`config.mk`:
```
export PLATFORM = ihp-sg13g2
export DESIGN_NAME = execution_controller_flat
export DESIGN_NICKNAME = d
export VERILOG_FILES = /design/src/rtl/execution_controller_if.sv /design/src/rtl/execution_controller.sv /design/src/flat_wrapper.sv
export SDC_FILE = /design/constraint.sdc
export NUM_CORES = 1
export LEC_CHECK = 0
export ABC_AREA = 1
export BUFFER_PORTS_ARGS = -buffer_cell sg13g2_buf_1
export CAP_MARGIN = 10
export CORE_AREA = 18 18 138 141
export CTS_BUF_LIST = sg13g2_buf_8 sg13g2_buf_16
export DETAILED_ROUTE_END_ITERATION = 6
export DIE_AREA = 0 0 156 159
export PLACE_DENSITY_LB_ADDON = 0.2
export SLEW_MARGIN = 25
export SYNTH_ARGS = -nofsm -noshare
export SYNTH_HDL_FRONTEND = slang
export SYNTH_SLANG_ARGS = --single-unit
```
`constraint.sdc`:
```
create_clock -name clock -period 2 [get_ports clock]
set_clock_uncertainty 0.1 [all_clocks]
set_input_delay 0.3 -clock clock [delete_from_list [all_inputs] [get_ports clock]]
set_output_delay 0.3 -clock clock [all_outputs]
set_load 0.005 [all_outputs]
```
`src/rtl/execution_controller_if.sv`:
```
// Operator/control-unit side of the execution controller: raw buttons, decode
// flags in; commit strobe and status out.
interface execution_controller_if;
  logic        button_step;
  logic        button_confirm;
  logic        run_mode;
  logic        halt;
  logic        input_request;
  logic        cpu_enable;
  logic        input_ready;
  logic        waiting_input;
  logic        halted;
  logic [1:0]  state;
  logic [15:0] step_count;

  modport master (
    output button_step, button_confirm, run_mode, halt, input_request,
    input  cpu_enable, input_ready, waiting_input, halted, state, step_count
  );

  modport slave (
    input  button_step, button_confirm, run_mode, halt, input_request,
    output cpu_enable, input_ready, waiting_input, halted, state, step_count
  );
endinterface

```
`src/rtl/execution_controller.sv`:
```
// Turns step/confirm buttons and run mode into one-cycle cpu_enable commit
// pulses; stalls on input instructions and freezes on HALT.
module btn_cond #(
  parameter int DEBOUNCE_CYCLES = 16
) (
  input  logic clock,
  input  logic reset,
  input  logic raw,
  output logic press
);
  localparam int CW = $clog2(DEBOUNCE_CYCLES);

  logic [1:0]    sync_pipe;
  logic [CW-1:0] cnt;
  logic          stable, stable_q;

  always_ff @(posedge clock) begin
    if (reset) begin
      sync_pipe <= '0;
      cnt       <= '0;
      stable    <= 1'b0;
      stable_q  <= 1'b0;
    end else begin
      sync_pipe <= {sync_pipe[0], raw};
      stable_q  <= stable;
      // level must differ from the accepted one for DEBOUNCE_CYCLES edges
      if (sync_pipe[1] == stable) begin
        cnt <= '0;
      end else if (cnt == CW'(DEBOUNCE_CYCLES - 1)) begin
        stable <= sync_pipe[1];
        cnt    <= '0;
      end else begin
        cnt <= cnt + 1'b1;
      end
    end
  end

  assign press = stable & ~stable_q;
endmodule

module execution_controller #(
  parameter int DEBOUNCE_CYCLES = 16,
  parameter int RUN_DIVIDE      = 4
) (
  input logic                  clock,
  input logic                  reset,
  execution_controller_if.slave bus
);
  localparam int NUM_BTN = 2;
  localparam int DW      = (RUN_DIVIDE > 1) ? $clog2(RUN_DIVIDE) : 1;

  typedef enum logic [1:0] {
    IDLE       = 2'b00,
    ISSUE      = 2'b01,
    WAIT_INPUT = 2'b10,
    HALTED     = 2'b11
  } state_t;

  logic [NUM_BTN-1:0] raw_btn, press;
  logic               step_press, confirm_press;

  assign raw_btn = {bus.button_confirm, bus.button_step};

  generate
    for (genvar i = 0; i < NUM_BTN; i++) begin : g_btn
      btn_cond #(.DEBOUNCE_CYCLES(DEBOUNCE_CYCLES)) u_btn (
        .clock (clock),
        .reset (reset),
        .raw   (raw_btn[i]),
        .press (press[i])
      );
    end
  endgenerate

  assign step_press    = press[0];
  assign confirm_press = press[1];

  state_t        state_q;
  logic [DW-1:0] div;
  logic [15:0]   step_count_q;
  logic          cpu_enable_q, input_ready_q, waiting_q, halted_q;
  logic          div_done, trigger;

  assign div_done = (div == DW'(RUN_DIVIDE - 1));
  assign trigger  = bus.run_mode ? div_done : step_press;

  always_ff @(posedge clock) begin
    if (reset) begin
      state_q       <= IDLE;
      div           <= '0;
      step_count_q  <= '0;
      cpu_enable_q  <= 1'b0;
      input_ready_q <= 1'b0;
      waiting_q     <= 1'b0;
      halted_q      <= 1'b0;
    end else begin
      cpu_enable_q  <= 1'b0;
      input_ready_q <= 1'b0;

      if (state_q == ISSUE && step_count_q != 16'hFFFF)
        step_count_q <= step_count_q + 16'd1;

      if (state_q == IDLE && bus.run_mode)
        div <= div_done ? '0 : div + 1'b1;
      else
        div <= '0;

      // outputs are registered alongside the state they decode
      case (state_q)
        IDLE: begin
          if (trigger) begin
            if (bus.halt) begin
              state_q  <= HALTED;
              halted_q <= 1'b1;
            end else if (bus.input_request) begin
              state_q   <= WAIT_INPUT;
              waiting_q <= 1'b1;
            end else begin
              state_q      <= ISSUE;
              cpu_enable_q <= 1'b1;
            end
          end
        end
        ISSUE: state_q <= IDLE;
        WAIT_INPUT: begin
          if (confirm_press) begin
            state_q       <= ISSUE;
            cpu_enable_q  <= 1'b1;
            input_ready_q <= 1'b1;
            waiting_q     <= 1'b0;
          end
        end
        HALTED: state_q <= HALTED;
        default: state_q <= IDLE;
      endcase
    end
  end

  assign bus.cpu_enable    = cpu_enable_q;
  assign bus.input_ready   = input_ready_q;
  assign bus.waiting_input = waiting_q;
  assign bus.halted        = halted_q;
  assign bus.state         = state_q;
  assign bus.step_count    = step_count_q;
endmodule

```
`src/flat_wrapper.sv`:
```
// flat-port wrapper written by rule: the top's interface ports become plain ports
module execution_controller_flat 
#(
  parameter int DEBOUNCE_CYCLES = 16,
  parameter int RUN_DIVIDE      = 4
)
  (clock, reset, bus_button_step, bus_button_confirm, bus_run_mode, bus_halt, bus_input_request, bus_cpu_enable, bus_input_ready, bus_waiting_input, bus_halted, bus_state, bus_step_count);
  execution_controller_if bus_i ();
  input logic clock;
  input logic reset;
  input wire logic [$bits(bus_i.button_step)-1:0] bus_button_step;
  input wire logic [$bits(bus_i.button_confirm)-1:0] bus_button_confirm;
  input wire logic [$bits(bus_i.run_mode)-1:0] bus_run_mode;
  input wire logic [$bits(bus_i.halt)-1:0] bus_halt;
  input wire logic [$bits(bus_i.input_request)-1:0] bus_input_request;
  output wire logic [$bits(bus_i.cpu_enable)-1:0] bus_cpu_enable;
  output wire logic [$bits(bus_i.input_ready)-1:0] bus_input_ready;
  output wire logic [$bits(bus_i.waiting_input)-1:0] bus_waiting_input;
  output wire logic [$bits(bus_i.halted)-1:0] bus_halted;
  output wire logic [$bits(bus_i.state)-1:0] bus_state;
  output wire logic [$bits(bus_i.step_count)-1:0] bus_step_count;
  assign bus_i.button_step = bus_button_step;
  assign bus_i.button_confirm = bus_button_confirm;
  assign bus_i.run_mode = bus_run_mode;
  assign bus_i.halt = bus_halt;
  assign bus_i.input_request = bus_input_request;
  assign bus_cpu_enable = bus_i.cpu_enable;
  assign bus_input_ready = bus_i.input_ready;
  assign bus_waiting_input = bus_i.waiting_input;
  assign bus_halted = bus_i.halted;
  assign bus_state = bus_i.state;
  assign bus_step_count = bus_i.step_count;
  execution_controller #(.DEBOUNCE_CYCLES(DEBOUNCE_CYCLES), .RUN_DIVIDE(RUN_DIVIDE)) u_core (.clock(clock), .reset(reset), .bus(bus_i));
endmodule
```
`ihp-sg13g2_excerpts/config.mk`:
```
# Some lines of ihp-sg13g2/config.mk
# The design's config.mk overrides what is set with ?=.
export DONT_USE_CELLS += \
sg13g2_lgcp_1 \
sg13g2_sighold \
sg13g2_slgcp_1 \
sg13g2_dfrbp_2
export IO_PLACER_V ?= Metal2
export IO_PLACER_H ?= Metal3
export CORE_MARGIN ?= 17.5
export PLACE_DENSITY ?= 0.65
export MIN_ROUTING_LAYER    ?= Metal2
export MAX_ROUTING_LAYER    ?= Metal5
```
`ihp-sg13g2_excerpts/tech.lef`:
```
# Some lines of ihp-sg13g2/lef/sg13g2_tech.lef
LAYER Metal2
  TYPE ROUTING ;
  DIRECTION VERTICAL ;
  PITCH 0.48 ;
  WIDTH 0.20 ;
END Metal2
LAYER Metal3
  TYPE ROUTING ;
  DIRECTION HORIZONTAL ;
  PITCH 0.42 ;
  WIDTH 0.20 ;
END Metal3
LAYER Metal4
  TYPE ROUTING ;
  DIRECTION VERTICAL ;
  PITCH 0.48 ;
  WIDTH 0.20 ;
END Metal4
LAYER Metal5
  TYPE ROUTING ;
  DIRECTION HORIZONTAL ;
  PITCH 0.42 ;
  WIDTH 0.20 ;
END Metal5
# Some lines of ihp-sg13g2/lef/sg13g2_stdcell.lef
SITE CoreSite
  CLASS CORE ;
  SIZE 0.48 BY 3.78 ;
END CoreSite
```
`ihp-sg13g2_excerpts/setRC.tcl`:
```
# Some lines of ihp-sg13g2/setRC.tcl
# kohm/um and pF/um, for estimates until the routed wires are extracted.
set_layer_rc -layer Metal2 -resistance 2.53519E-03 -capacitance 1.69121E-04
set_layer_rc -layer Metal3 -resistance 1.54329E-03 -capacitance 1.82832E-04
set_layer_rc -layer Metal4 -resistance 6.31424E-04 -capacitance 1.66454E-04
set_layer_rc -layer Metal5 -resistance 6.84051E-04 -capacitance 8.57431E-05
set_wire_rc -signal -resistance 2.07259E-03 -capacitance 1.73072E-04
set_wire_rc -clock -resistance 2.48603E-03 -capacitance 1.44812E-04
```
`ihp-sg13g2_excerpts/cells.lib`:
```
/* Parts of the Liberty data used for synthesis and timing (excerpt, values as in the source).
   Cells: for some kinds of gate, the type with the most total area after synthesis of the first
   run. Some cells of the worst setup path after layout of the first run are included. Delay tables
   are given for some arcs of that path. Further tables are examples, with their first few index
   points only. Everything else is left out. */
/* ihp-sg13g2/lib/sg13g2_stdcell_typ_1p20V_25C.lib */
library (sg13g2_stdcell_typ_1p20V_25C) {
  delay_model : table_lookup;
  capacitive_load_unit (1,pf);
  leakage_power_unit : "1pW";
  time_unit : "1ns";
  voltage_unit : "1V";
  nom_temperature : 25;
  nom_voltage : 1.2;
  operating_conditions (sg13g2_stdcell_typ_1p20V_25C) {
    process : 1;
    temperature : 25;
    voltage : 1.2;
  }
  power_lut_template (POWER_7x7ds1) {
    variable_1 : input_transition_time;
    variable_2 : total_output_net_capacitance;
  }
  lu_table_template (TIMING_DELAY_7x7ds1) {
    variable_1 : input_net_transition;
    variable_2 : total_output_net_capacitance;
  }
  power_lut_template (passive_POWER_7x1ds1) {
    variable_1 : input_transition_time;
  }
  cell (sg13g2_a21oi_1) {
    area : 9.072;
    cell_leakage_power : 114.477;
    pin (Y) {
      direction : "output";
      function : "!((A1*A2)+B1)";
    }
    pin (A1) {
      direction : "input";
      capacitance : 0.00301392;
    }
    pin (A2) {
      direction : "input";
      capacitance : 0.00304949;
    }
    pin (B1) {
      direction : "input";
      capacitance : 0.00287829;
    }
  }
  cell (sg13g2_buf_1) {
    area : 7.2576;
    pin (X) {
      direction : "output";
      function : "A";
      timing () {
        related_pin : "A";
        timing_sense : positive_unate;
        timing_type : combinational;
        cell_fall (TIMING_DELAY_7x7ds1) {
          index_1 ("0.0186, 0.0966, 0.174, 0.3294, 0.6408, 1.263, 2.5074");
          index_2 ("0.001, 0.0234, 0.039, 0.0648, 0.108, 0.18, 0.3");
          values ( \
            "0.0526983, 0.107891, 0.142774, 0.200168, 0.296146, 0.455843, 0.722237", \
            "0.0854813, 0.142136, 0.177085, 0.234525, 0.330515, 0.491617, 0.756459", \
            "0.105421, 0.163464, 0.198522, 0.256115, 0.352066, 0.511884, 0.778005", \
            "0.132725, 0.194589, 0.229552, 0.287209, 0.383192, 0.54323, 0.809102", \
            "0.16867, 0.237272, 0.27227, 0.32979, 0.425438, 0.585066, 0.851331", \
            "0.212305, 0.292907, 0.329177, 0.387075, 0.482603, 0.641712, 0.908017", \
            "0.262584, 0.362418, 0.402889, 0.463657, 0.559591, 0.719389, 0.985341" \
          );
        }
      }
    }
    pin (A) {
      direction : "input";
      capacitance : 0.00226339;
    }
  }
  cell (sg13g2_dfrbpq_1) {
    area : 48.9888;
    cell_leakage_power : 510.516;
    pin (Q) {
      direction : "output";
      function : "IQ";
    }
    pin (CLK) {
      direction : "input";
      capacitance : 0.00276968;
      internal_power () {
        rise_power (passive_POWER_7x1ds1) {
          index_1 ("0.0186, 0.0966, 0.174");
          values ( \
            "0.0110468, 0.0106605, 0.0106869" \
          );
        }
      }
    }
    pin (D) {
      direction : "input";
      capacitance : 0.00141962;
    }
    pin (RESET_B) {
      direction : "input";
      capacitance : 0.00508666;
    }
    ff (IQ,IQN) {
      clear : "RESET_B'";
      clocked_on : "CLK";
      next_state : "D";
    }
  }
  cell (sg13g2_inv_1) {
    area : 5.4432;
    cell_leakage_power : 63.0032;
    pin (Y) {
      direction : "output";
      function : "!(A)";
    }
    pin (A) {
      direction : "input";
      capacitance : 0.00286745;
    }
  }
  cell (sg13g2_nand2_2) {
    area : 10.8864;
    pin (Y) {
      direction : "output";
      function : "!(A*B)";
      timing () {
        related_pin : "A";
        timing_sense : negative_unate;
        timing_type : combinational;
        cell_rise (TIMING_DELAY_7x7ds1) {
          index_1 ("0.0186, 0.0966, 0.174, 0.3294, 0.6408, 1.263, 2.5074");
          index_2 ("0.001, 0.0468, 0.078, 0.1296, 0.216, 0.36, 0.6");
          values ( \
            "0.0204448, 0.0866931, 0.130066, 0.201709, 0.321519, 0.521535, 0.854174", \
            "0.0389719, 0.129352, 0.17423, 0.246253, 0.366263, 0.566894, 0.898911", \
            "0.0479238, 0.162963, 0.213153, 0.287989, 0.408361, 0.608127, 0.94122", \
            "0.0586559, 0.215349, 0.278572, 0.365618, 0.493871, 0.696396, 1.0294", \
            "0.0700427, 0.290943, 0.376267, 0.490198, 0.644725, 0.866484, 1.20814", \
            "0.0791267, 0.387389, 0.510154, 0.665455, 0.870482, 1.14542, 1.53377", \
            "0.0791996, 0.503868, 0.678895, 0.90381, 1.19155, 1.56492, 2.05927" \
          );
        }
      }
    }
    pin (A) {
      direction : "input";
      capacitance : 0.00559162;
    }
    pin (B) {
      direction : "input";
      capacitance : 0.00571313;
    }
  }
  cell (sg13g2_nand3_1) {
    area : 9.072;
    cell_leakage_power : 87.1848;
    pin (Y) {
      direction : "output";
      function : "!(A*B*C)";
    }
    pin (A) {
      direction : "input";
      capacitance : 0.00287977;
    }
    pin (B) {
      direction : "input";
      capacitance : 0.00300949;
    }
    pin (C) {
      direction : "input";
      capacitance : 0.00297917;
    }
  }
  cell (sg13g2_nor2_1) {
    area : 7.2576;
    cell_leakage_power : 82.9235;
    pin (Y) {
      direction : "output";
      function : "!(A+B)";
      timing () {
        related_pin : "B";
        timing_sense : negative_unate;
        timing_type : combinational;
        cell_fall (TIMING_DELAY_7x7ds1) {
          index_1 ("0.0186, 0.0966, 0.174, 0.3294, 0.6408, 1.263, 2.5074");
          index_2 ("0.001, 0.0234, 0.039, 0.0648, 0.108, 0.18, 0.3");
          values ( \
            "0.0219387, 0.0737406, 0.108211, 0.165142, 0.260506, 0.419373, 0.68405", \
            "0.0431965, 0.119781, 0.157191, 0.215366, 0.310773, 0.469518, 0.734276", \
            "0.0545436, 0.154157, 0.198188, 0.261703, 0.359724, 0.518755, 0.783124", \
            "0.0688692, 0.205559, 0.262306, 0.339533, 0.449556, 0.615191, 0.880689", \
            "0.0873237, 0.280785, 0.358076, 0.459941, 0.597672, 0.790102, 1.0737", \
            "0.10902, 0.384406, 0.495475, 0.63532, 0.822689, 1.06863, 1.40788", \
            "0.131103, 0.515321, 0.67762, 0.882984, 1.14255, 1.48329, 1.92656" \
          );
        }
      }
      internal_power () {
        related_pin : "B";
        rise_power (POWER_7x7ds1) {
          index_1 ("0.0186, 0.0966, 0.174");
          index_2 ("0.001, 0.0234, 0.039");
          values ( \
            "0.00214703, 0.00254861, 0.00255102", \
            "0.00206685, 0.00230515, 0.00233929", \
            "0.00221496, 0.00228389, 0.00230219" \
          );
        }
      }
    }
    pin (A) {
      direction : "input";
      capacitance : 0.00304068;
    }
    pin (B) {
      direction : "input";
      capacitance : 0.00291906;
    }
  }
}
```
The excerpt's cells in the synthesized netlist of the first run
{"cell_type": "dfrbpq_1", "n": 40, "area_um2": 1959.6}
{"cell_type": "nor2_1", "n": 34, "area_um2": 246.8}
{"cell_type": "a21oi_1", "n": 21, "area_um2": 190.5}
{"cell_type": "nand3_1", "n": 19, "area_um2": 172.4}
{"cell_type": "inv_1", "n": 30, "area_um2": 163.3}
{"cell_type": "nand2_2", "n": 3, "area_um2": 32.7}
{"cell_type": "buf_1", "n": 2, "area_um2": 14.5}
{"cell_type": "types not in the excerpt (16)", "n": 73, "area_um2": 713.1}
{"cell_type": "all cells", "n": 222, "area_um2": 3492.7}

Worst setup path after layout of the first run, arc by arc
With extracted wires. A load is pins plus wire; the timer also models wire resistance, so a delay can differ from the table's value at that load.
{"block": "layout_launch", "path_kind": "register to register", "launch_clock_arrival_ns": 0.1690}
{"cell_type": "dfrbpq_1", "pins": "CLK -> Q", "edges": "rise -> rise", "input_wire_delay_ns": 0.0000, "input_slew_ns": 0.0269, "load_pF": 0.0182, "cell_delay_ns": 0.2104}
{"cell_type": "nand2_2", "pins": "A -> Y", "edges": "rise -> fall", "input_wire_delay_ns": 0.0002, "input_slew_ns": 0.0818, "load_pF": 0.0154, "cell_delay_ns": 0.0816}
{"cell_type": "nor3_2", "pins": "C -> Y", "edges": "fall -> rise", "input_wire_delay_ns": 0.0002, "input_slew_ns": 0.0651, "load_pF": 0.0172, "cell_delay_ns": 0.1348}
{"cell_type": "nand4_1", "pins": "A -> Y", "edges": "rise -> fall", "input_wire_delay_ns": 0.0001, "input_slew_ns": 0.1420, "load_pF": 0.0163, "cell_delay_ns": 0.2274}
{"cell_type": "nor3_2", "pins": "C -> Y", "edges": "fall -> rise", "input_wire_delay_ns": 0.0002, "input_slew_ns": 0.2164, "load_pF": 0.0122, "cell_delay_ns": 0.1478}
{"cell_type": "nand4_1", "pins": "A -> Y", "edges": "rise -> fall", "input_wire_delay_ns": 0.0001, "input_slew_ns": 0.1331, "load_pF": 0.0087, "cell_delay_ns": 0.1584}
{"cell_type": "buf_1", "pins": "A -> X", "edges": "fall -> fall", "input_wire_delay_ns": 0.0001, "input_slew_ns": 0.1395, "load_pF": 0.0304, "cell_delay_ns": 0.1692}
{"cell_type": "nand2_2", "pins": "A -> Y", "edges": "fall -> rise", "input_wire_delay_ns": 0.0004, "input_slew_ns": 0.1006, "load_pF": 0.0364, "cell_delay_ns": 0.1099}
{"cell_type": "nor2b_1", "pins": "A -> Y", "edges": "rise -> fall", "input_wire_delay_ns": 0.0006, "input_slew_ns": 0.0964, "load_pF": 0.0072, "cell_delay_ns": 0.0640}
{"cell_type": "nor2b_1", "pins": "A -> Y", "edges": "fall -> rise", "input_wire_delay_ns": 0.0001, "input_slew_ns": 0.0425, "load_pF": 0.0036, "cell_delay_ns": 0.0582}
{"cell_type": "nor2_1", "pins": "B -> Y", "edges": "rise -> fall", "input_wire_delay_ns": 0.0000, "input_slew_ns": 0.0517, "load_pF": 0.0029, "cell_delay_ns": 0.0363}
{"block": "layout_path_end", "t_arrival_ns": 1.5693, "required_ns": 1.9560, "path_slack_ns": 0.3867}

==> results of run 1 <==
-- stage by stage --
step                hold WS, ns  power, mW
global placement          0.148       1.19
floorplan                 0.145       1.16
global route              0.163       1.78
CTS                       0.158       1.73
finish                    0.158       1.71
detailed placement        0.149       1.19
-- final cells by class --
cell class,count,area share [%]
Multi-Input combinational cell,143,30.5
Clock buffer,9,5.07
Tie cell,40,6.94
Timing Repair Buffer,37,6.42
Sequential cell,40,46.8
Inverter,32,4.25
-- logic make-up after synthesis --
| kind of cell | after synthesis |
|---|---|
| compound gates | 27 |
| buf+inv | 38 |
| other cells | 1 |
| xor+xnor | 7 |
| flops | 40 |
| simple gates | 109 |
-- worst min-delay path by stage --
| stage | end | slack [ns] |
|---|---|---|
| 6_report | u_core.g_btn[0].u_btn.sync_pipe[1] | 0.16 |
| 5_1_grt | u_core.g_btn[0].u_btn.sync_pipe[1] | 0.16 |
| 4_1_cts | u_core.g_btn[0].u_btn.sync_pipe[1] | 0.16 |
| 3_5_place_dp | u_core.g_btn[0].u_btn.sync_pipe[1] | 0.15 |
| 3_3_place_gp | u_core.g_btn[1].u_btn.sync_pipe[1] | 0.15 |
| 2_1_floorplan | u_core.div[0] | 0.14 |
-- sequential cells by signal, summed over array words and instances, names as in the netlist, 2 cells and up --
name / cells
u_core.g_btn.u_btn.stable: 2
u_core.g_btn.u_btn.sync_pipe: 4
u_core.div: 2
u_core.g_btn.u_btn.stable_q: 2
u_core.bus.state: 2
u_core.g_btn.u_btn.cnt: 8
u_core.bus.step_count: 16
-- synthesized netlist by cell type (all sizes together) --
cell / instances
o21ai: 6
dfrbpq: 40
nand2b: 2
nand2: 26
buf: 6
nor3: 9
xnor2: 4
nand3b: 2
tiehi: 1
inv: 32
nor2b: 11
a21oi: 21
nand3: 19
nand4: 5
nor2: 35
xor2: 3
-- cells in the final DEF, fill, tap and decap left out, drive strengths merged --
| master | count |
|---|---|
| a21oi | 21 |
| buf | 46 |
| dfrbpq | 40 |
| inv | 32 |
| nand2 | 26 |
| nand2b | 2 |
| nand3 | 19 |
| nand3b | 2 |
| nand4 | 5 |
| nor2 | 35 |
| nor2b | 11 |
| nor3 | 9 |
| o21ai | 6 |
| tiehi | 40 |
| xnor2 | 4 |
| xor2 | 3 |
-- metal layers --
metal	global-route usage, %	wire (µm)
Metal5	0	0
Metal4	0.0360	44
Metal3	5.43	2450
Metal2	8.45	3040
-- critical path, delay by kind of cell (launching register included) --
family	cells	cell delay, ns
DFF	1	0.21
buffers and inverters	1	0.17
and+or+nand+nor	9	1.02
-- power groups by stage --
| stage | logic, mW | registers [mW] | clock network (mW) |
|---|---|---|---|
| 6_report | 0.0637 | 1.11 | 0.533 |
| 5_1_grt | 0.0745 | 1.11 | 0.593 |
| 4_1_cts | 0.0647 | 1.11 | 0.557 |
| 3_5_place_dp | 0.0645 | 1.12 | 0 |
| 3_3_place_gp | 0.0646 | 1.12 | 0 |
| 2_1_floorplan | 0.0441 | 1.12 | 0 |
==> flow_summary.yaml, run 1 <==
power:
  intPower_mw: 1.45
  peakVddDrop_mv: 2.96
  p_sw_mw: 0.254
  power_density_mw_per_mm2: 408
  swShare_pct: 14.8
  comb_power_share_pct: 3.7
  leakage_nw: 643
  power_frac_clock_pct: 31.2
  p_seq_share_pct: 65.1
grt:
  grt_pass1_wl_um: 9370
  grt_overflow_total: 0
  grtUsageTotal_pct: 3.40
  antenna_found_initial: 0
  grt_max_degree: 9
  grt_pass1_vias: 1536
finish:
  stdcell_area_mm2: 0.00419
  regArea_mm2: 0.00196
  multiInputGateArea_mm2: 0.00128
  syn_to_final_growth_pct: 19.8
  n_fill_cell: 1027
  nets: 310
  finish.utilization_pct: 29.0
  antennaDiodeCount: 0
  final-instance-count-excl-fill: 301
  drive_above_1_share_pct: 5.98
clock_network:
  cts_tree: "built"
  cts-root-buf: "buf_8"
  clockBufferDepth: 2
  numCtsBuffers: 9
  cts-resized-gates: 0
  h-tree-depth: 3
  clock_latency_ns: 0.17
  post-cts-setup-buffers: 0
  cts.sinks: 40
  cts_hold_buffers: 0
  clk_pin_slew_ns: 0.03
setup_path:
  worst_path_largest_cell_delay_ns: 0.23
  path_class: "register to register"
  r2r-start: "u_core.bus.step_count[0]"
  crit_required_ns: 1.96
  timing.rr.end: "u_core.bus.step_count[11]"
  reg2reg_depth: 10
  r2r_slack_ns: 0.39
  endpoint: "u_core.bus.step_count[11]"
  worstPathCellList: "nand2_2 -> nor3_2 -> nand4_1 -> nor3_2 -> nand4_1 -> buf_1 -> nand2_2 -> nor2b_1 -> nor2b_1 -> nor2_1"
  cp-end-kind: "register"
  critPathLaunch: "u_core.bus.step_count[0]"
  arrival_ns: 1.57
  start_kind: "register"
  critPathSlowestCell: "nand4_1"
  crit_fanout: 8
routing:
  first_pass_iters: 4
  drc: 0
  vias_per_cell: 4.89
  first_iter_violations: 56
  num_vias: 1472
  detail-route-antenna-nets: 0
  drt_wl_total_um: 5530
  drt-wirelength-per-cell_um: 18.4
die:
  die_area_mm2: 0.0248
  initial_core_util_pct: 24.2
  rows: 32
  coreArea_mm2: 0.0145
  dieHeight_um: 159
  die_width_um: 156
  ioPinCount: 29
  tapCellCount: 0
flow_run:
  drv_cap: 0
logic_synthesis:
  netlist_top_cells_area: "dfrbpq_1 56%, nor2_1 7.1%, a21oi_1 5.5%"
  yosys.area_share.xor_xnor_pct: 2.91
  synthCells: 222
  synth_cell_type_count: 23
  yosys.area.top_type: "dfrbpq_1"
  synth_top_area_share_pct: 56.1
  synth.avg_cell_area_um2: 15.7
  synth_compound_area_share_pct: 7.01
  yosysWarnings: 1
  synth-simple-area-share_pct: 26.6
  ys_seq_elements: 40
  syn_area_mm2: 0.00349
  synth_comb_area_leader: "simple AND/OR/NAND/NOR gates"
  synthMuxAreaShare_pct: 0
  ys_seq_area_share_pct: 56.1
worst_hold_path:
  timing.hold.worst.class: "register to register"
  hold_path_depth: 1
  hp-start: "u_core.g_btn[0].u_btn.sync_pipe[0]"
outcome:
  outcome: "finished, final reports clean"
timing:
  tightestPinTransition_ns: 0.373
  timing.slew.headroom_pct: 85.1
  rsz0062_at_grt: "no"
  timing.fmax_mhz: 620
  fanout_violations: 0
  setup_viol: 0
  fin_setup_tns_ns: 0
  hold_viol: 0
  worst_slack_ns: 0.387
  period_minus_slack_ns: 1.61
  final-max-slew-violation-count: 0
  period_share_pct: 80.7
place:
  dpl.cell_count: 292
  io_buffers: 28
  post_dp_cell_area_mm2: 0.00397
  dp_hpwl_um: 4440
  dp_slack_ns: 0.370
  place.gp.congestion: 0.458
Note: power is estimated with default switching activity, not from simulation.
==> run 2, diff against run 1 <==
- clock period: 2 -> 1.5 ns (I/O delays scaled with it)
==> flow_summary.yaml, run 2 (synthesis gave the netlist of run 1 again) <==
finish:
  antennaDiodeCount: 0
  finish.utilization_pct: 30.2
  final_common_cell: "buf_1"
  drive_above_1_share_pct: 9.63
  nets: 331
  final-instance-count-excl-fill: 322
  mostFrequentLayoutCells: "54 x buf_1, 40 x tiehi, 36 x dfrbpq_1"
  syn_to_final_growth_pct: 25.2
  n_fill_cell: 995
  stdcell_area_mm2: 0.00437
  largest_register_ffs: 16
grt:
  grt_overflow_total: 0
  grtUsageTotal_pct: 3.45
  grt_max_degree: 9
  grt_pass1_wl_um: 9670
  antenna_found_initial: 0
  grt_pass1_vias: 1600
place:
  dp_slack_ns: -0.0131
  post_dp_cell_area_mm2: 0.00402
  dpl.cell_count: 298
  dp_hpwl_um: 4440
  io_buffers: 28
  place.gp.congestion: 0.459
timing:
  period_share_pct: 93.6
  hold_viol: 0
  rsz0062_at_grt: "yes"
  period_minus_slack_ns: 1.40
  timing.fmax_mhz: 712
  timing.slew.headroom_pct: 89.0
  final-max-slew-violation-count: 0
  fanout_violations: 0
  worst_slack_ns: 0.0959
  setup_viol: 0
  tightestPinTransition_ns: 0.276
routing:
  first_pass_iters: 4
  drt-wirelength-per-cell_um: 18.3
  drc: 0
  detail-route-antenna-nets: 0
  num_vias: 1550
  drt_wl_total_um: 5900
  first_iter_violations: 69
  vias_per_cell: 4.81
setup_path:
  timing.rr.end: "u_core.bus.step_count[1]"
  path_class: "register to register"
  reg2reg_depth: 11
  r2r-start: "u_core.bus.step_count[1]"
  cp-end-kind: "register"
  arrival_ns: 1.35
  r2r_slack_ns: 0.1
  crit_fanout: 6
  start_kind: "register"
  crit_required_ns: 1.45
die:
  initial_core_util_pct: 24.2
  tapCellCount: 0
  die_width_um: 156
  coreArea_mm2: 0.0145
  die_area_mm2: 0.0248
  ioPinCount: 29
  rows: 32
  dieHeight_um: 159
clock_network:
  cts-root-buf: "buf_8"
  h-tree-depth: 3
  clk_pin_slew_ns: 0.03
  clock_latency_ns: 0.17
  cts_tree: "built"
  numCtsBuffers: 9
  cts.sinks: 40
  clockBufferDepth: 2
power:
  leakage_nw: 638
  peakVddDrop_mv: 3.91
  power_density_mw_per_mm2: 522
  finalPower_mw: 2.28
worst_hold_path:
  hold_path_depth: 2
  timing.hold.worst.class: "input port to register"
  hp-start: "bus_button_confirm"
  hold_path_end: "u_core.g_btn[1].u_btn.sync_pipe[0]"
flow_run:
  drv_cap: 0
outcome:
  outcome: "finished, final reports clean"
[run 2: changes by cell type in the layout (fill, tap and decap cells not counted), moves of 2 or more]
cell      before  now
nor2_2         1    3
nor2_1        34   32
dfrbpq_2       0    4
buf_2          0    3
dfrbpq_1      40   36
inv_2          2    4
inv_1         30   28
buf_1         37   54
[run 2: critical path: stages, from the launching register on]
cell	delay, ns
dfrbpq_2	0.19
nand2_2	0.07
nor3_2	0.08
nand4_1	0.11
buf_4	0.11
nor3_2	0.09
nand4_1	0.12
buf_2	0.12
buf_2	0.11
nand2_1	0.06
nand2_1	0.05
a21oi_1	0.06
[run 2: what timing repair did]
item | in CTS | in global routing
resized for setup | 0 | 11
pin swaps | 0 | 3
setup buffers | 1 | 15
endpoints found under the setup margin | 7 | 16
hold buffers | 0 | 0
[run 2: stage by stage]
step           hold slack (ns)  setup TNS (ns)
2_1_floorplan            0.145               0
3_3_place_gp             0.149               0
3_5_place_dp             0.148         -0.0378
4_1_cts                 0.0897               0
5_1_grt                 0.0900          -0.218
6_report                 0.101               0
[run 2: worst max-delay path by stage]
stage                              from                        end  slack [ns]  depth (start not counted)
6_report       u_core.bus.step_count[1]   u_core.bus.step_count[1]         0.1                         11
5_1_grt        u_core.bus.step_count[1]   u_core.bus.step_count[1]       -0.05                         11
4_1_cts        u_core.bus.step_count[0]  u_core.bus.step_count[11]        0.03                         10
3_5_place_dp   u_core.bus.step_count[0]  u_core.bus.step_count[11]       -0.01                          9
3_3_place_gp   u_core.bus.step_count[0]  u_core.bus.step_count[11]        0.07                          9
2_1_floorplan  u_core.bus.step_count[0]   u_core.bus.step_count[7]        0.15                         10
[run 2: metal layers]
layer	up-vias	GRT usage (%)	wire [µm]	share of wire (%)
Metal1	898	-	-	-
Metal3	10	5.78	2680	45
Metal2	642	8.25	3140	53
Metal5	-	0	0	0
Metal4	0	0	76	1.3
[run 2: where the power goes]
group | internal, mW | switching [mW] | total (mW)
clock network | 0.440 | 0.272 | 0.713
registers | 1.47 | 0.00932 | 1.48
logic | 0.0284 | 0.0606 | 0.0890
[run 2: area by class of cell]
cell class                 instances  area, µm²  share of cell area [%]
inverter                          32        181                    4.15
sequential                        40       1970                    45.0
timing repair buffer              58        434                    9.92
clock buffer                       9        212                    4.85
multi-input combinational        143       1290                    29.5
tie                               40        290                    6.64
==> run 3, diff against run 2 <==
- CORE_AREA: 18 18 138 141 -> 18 18 116 167
- DIE_AREA: 0 0 156 159 -> 0 0 134 185
==> flow_summary.yaml, run 3 (synthesis gave the netlist of run 1 again) <==
grt:
  grt_pass1_wl_um: 10000
  grt_pass1_vias: 1588
  grt_overflow_total: 0
  antenna_found_initial: 0
  grtUsageTotal_pct: 3.83
  grt_max_degree: 9
clock_network:
  cts_hold_buffers: 0
  cts_tree: "built"
  cts.sinks: 40
  clockBufferDepth: 2
  clk_pin_slew_ns: 0.03
  clock_latency_ns: 0.17
  cts-root-buf: "buf_8"
  h-tree-depth: 3
  numCtsBuffers: 9
timing:
  worst_slack_ns: -0.0259
  setup_viol: 8
  hold_viol: 0
  tightestPinTransition_ns: 0.251
  period_minus_slack_ns: 1.53
  fin_setup_tns_ns: -0.0965
  final-max-slew-violation-count: 0
  timing.slew.headroom_pct: 90.0
  fanout_violations: 0
  timing.fmax_mhz: 655
  period_share_pct: 102
  rsz0062_at_grt: "yes"
routing:
  first_iter_violations: 54
  num_vias: 1549
  vias_per_cell: 4.81
  first_pass_iters: 3
  drc: 0
  drt-wirelength-per-cell_um: 19.6
  detail-route-antenna-nets: 0
  drt_wl_total_um: 6310
die:
  dieHeight_um: 185
  tapCellCount: 0
  ioPinCount: 29
  initial_core_util_pct: 24.3
  rows: 39
  coreArea_mm2: 0.0144
  die_area_mm2: 0.0248
  die_width_um: 134
finish:
  multiInputGateArea_mm2: 0.00135
  final_common_cell: "buf_1"
  syn_to_final_growth_pct: 26.6
  nets: 331
  largest_register_ffs: 16
  finish.utilization_pct: 30.8
  mostFrequentLayoutCells: "54 x buf_1, 40 x tiehi, 37 x dfrbpq_1"
  regArea_mm2: 0.00197
  stdcell_area_mm2: 0.00442
  drive_above_1_share_pct: 12.7
  n_fill_cell: 1005
  antennaDiodeCount: 0
power:
  power_frac_clock_pct: 31.2
  p_seq_share_pct: 64.7
  peakVddDrop_mv: 2.85
  leakage_nw: 627
  swShare_pct: 15.2
  p_sw_mw: 0.348
  intPower_mw: 1.94
  power_density_mw_per_mm2: 518
  comb_power_share_pct: 4.1
setup_path:
  critPathSlowestCell: "dfrbpq_2"
  worst_path_largest_cell_delay_ns: 0.19
  crit_required_ns: 1.45
  crit_fanout: 5
  path_class: "register to register"
  worstPathCellList: "nand2_2 -> nor3_2 -> nand4_1 -> buf_1 -> nor3_2 -> nand4_1 -> buf_2 -> buf_2 -> nand3_1 -> nand2_1 -> nor2_2"
  cp-end-kind: "register"
  start_kind: "register"
  arrival_ns: 1.47
worst_hold_path:
  timing.hold.worst.class: "input port to register"
flow_run:
  drv_cap: 0
outcome:
  violations: "setup timing"
  outcome: "complete, but fails checks"
place:
  dp_hpwl_um: 4880
  dp_slack_ns: -0.0146
  io_buffers: 28
  post_dp_cell_area_mm2: 0.00403
  place.gp.congestion: 0.465
[run 3: changes by cell type in the layout (fill, tap and decap cells not counted), moves of 2 or more]
cell     delta
a21oi_1     -7
a21oi_2     +7
inv_1       +2
inv_2       -2
nand2_1     -7
nand2_2     +7
[run 3: area by class of cell]
cell class / count / area share (%)
tie cells: 40 / 6.57
repair buffers: 58 / 9.68
inverters: 32 / 4.02
flip-flops and latches: 40 / 44.4
multi-input cells: 143 / 30.5
clock buffers: 9 / 4.80
[run 3: path summary, 6_finish.rpt]
| check | cells past startpoint | startpoint | slack [ns] | end |
|---|---|---|---|---|
| setup / recovery | 11 | u_core.bus.step_count[0] | -0.03 | u_core.bus.step_count[8] |
| hold / removal | 2 | bus_button_confirm | 0.10 | u_core.g_btn[1].u_btn.sync_pipe[0] |
| setup reg to reg | 11 | u_core.bus.step_count[0] | -0.03 | u_core.bus.step_count[8] |
| hold reg to reg | 1 | u_core.g_btn[0].u_btn.sync_pipe[0] | 0.16 | u_core.g_btn[0].u_btn.sync_pipe[1] |
[run 3: power groups by stage]
| stage | Clock, mW | Sequential, mW | Combinational (mW) |
|---|---|---|---|
| after detailed placement | 0 | 1.50 | 0.0900 |
| after floorplan | 0 | 1.49 | 0.0587 |
| final | 0.714 | 1.48 | 0.0947 |
| after global routing | 0.792 | 1.48 | 0.110 |
| after CTS | 0.744 | 1.48 | 0.0905 |
| after global placement | 0 | 1.50 | 0.0907 |
[run 3: stage by stage]
stage | total power [mW] | instances | hold slack, ns
floorplan | 1.55 | 261 | 0.145
global placement | 1.59 | 299 | 0.154
detailed placement | 1.59 | 299 | 0.155
CTS | 2.32 | 309 | 0.0861
global route | 2.39 | 322 | 0.0771
finish | 2.29 | 322 | 0.100
[run 3: what timing repair did]
action / in CTS / in global routing
setup endpoints to repair: 6 / 14
pin swaps: 0 / 6
setup buffers: 1 / 13
resized for setup: 0 / 22
[run 3: critical path: cells and delay by family (launching register included)]
family | cells | cell delay, ns
buf+inv | 3 | 0.34
simple gates | 8 | 0.78
flops | 1 | 0.19
[run 3: layer usage]
layer   routed length, µm  vias up  GRT usage, %  share of wire [%]
Metal1                  -      906             -                  -
Metal5                  0        -             0                  0
Metal3               2420        8          5.55                 38
Metal2               3830      635          10.4                 61
Metal4                 57        0             0               0.90
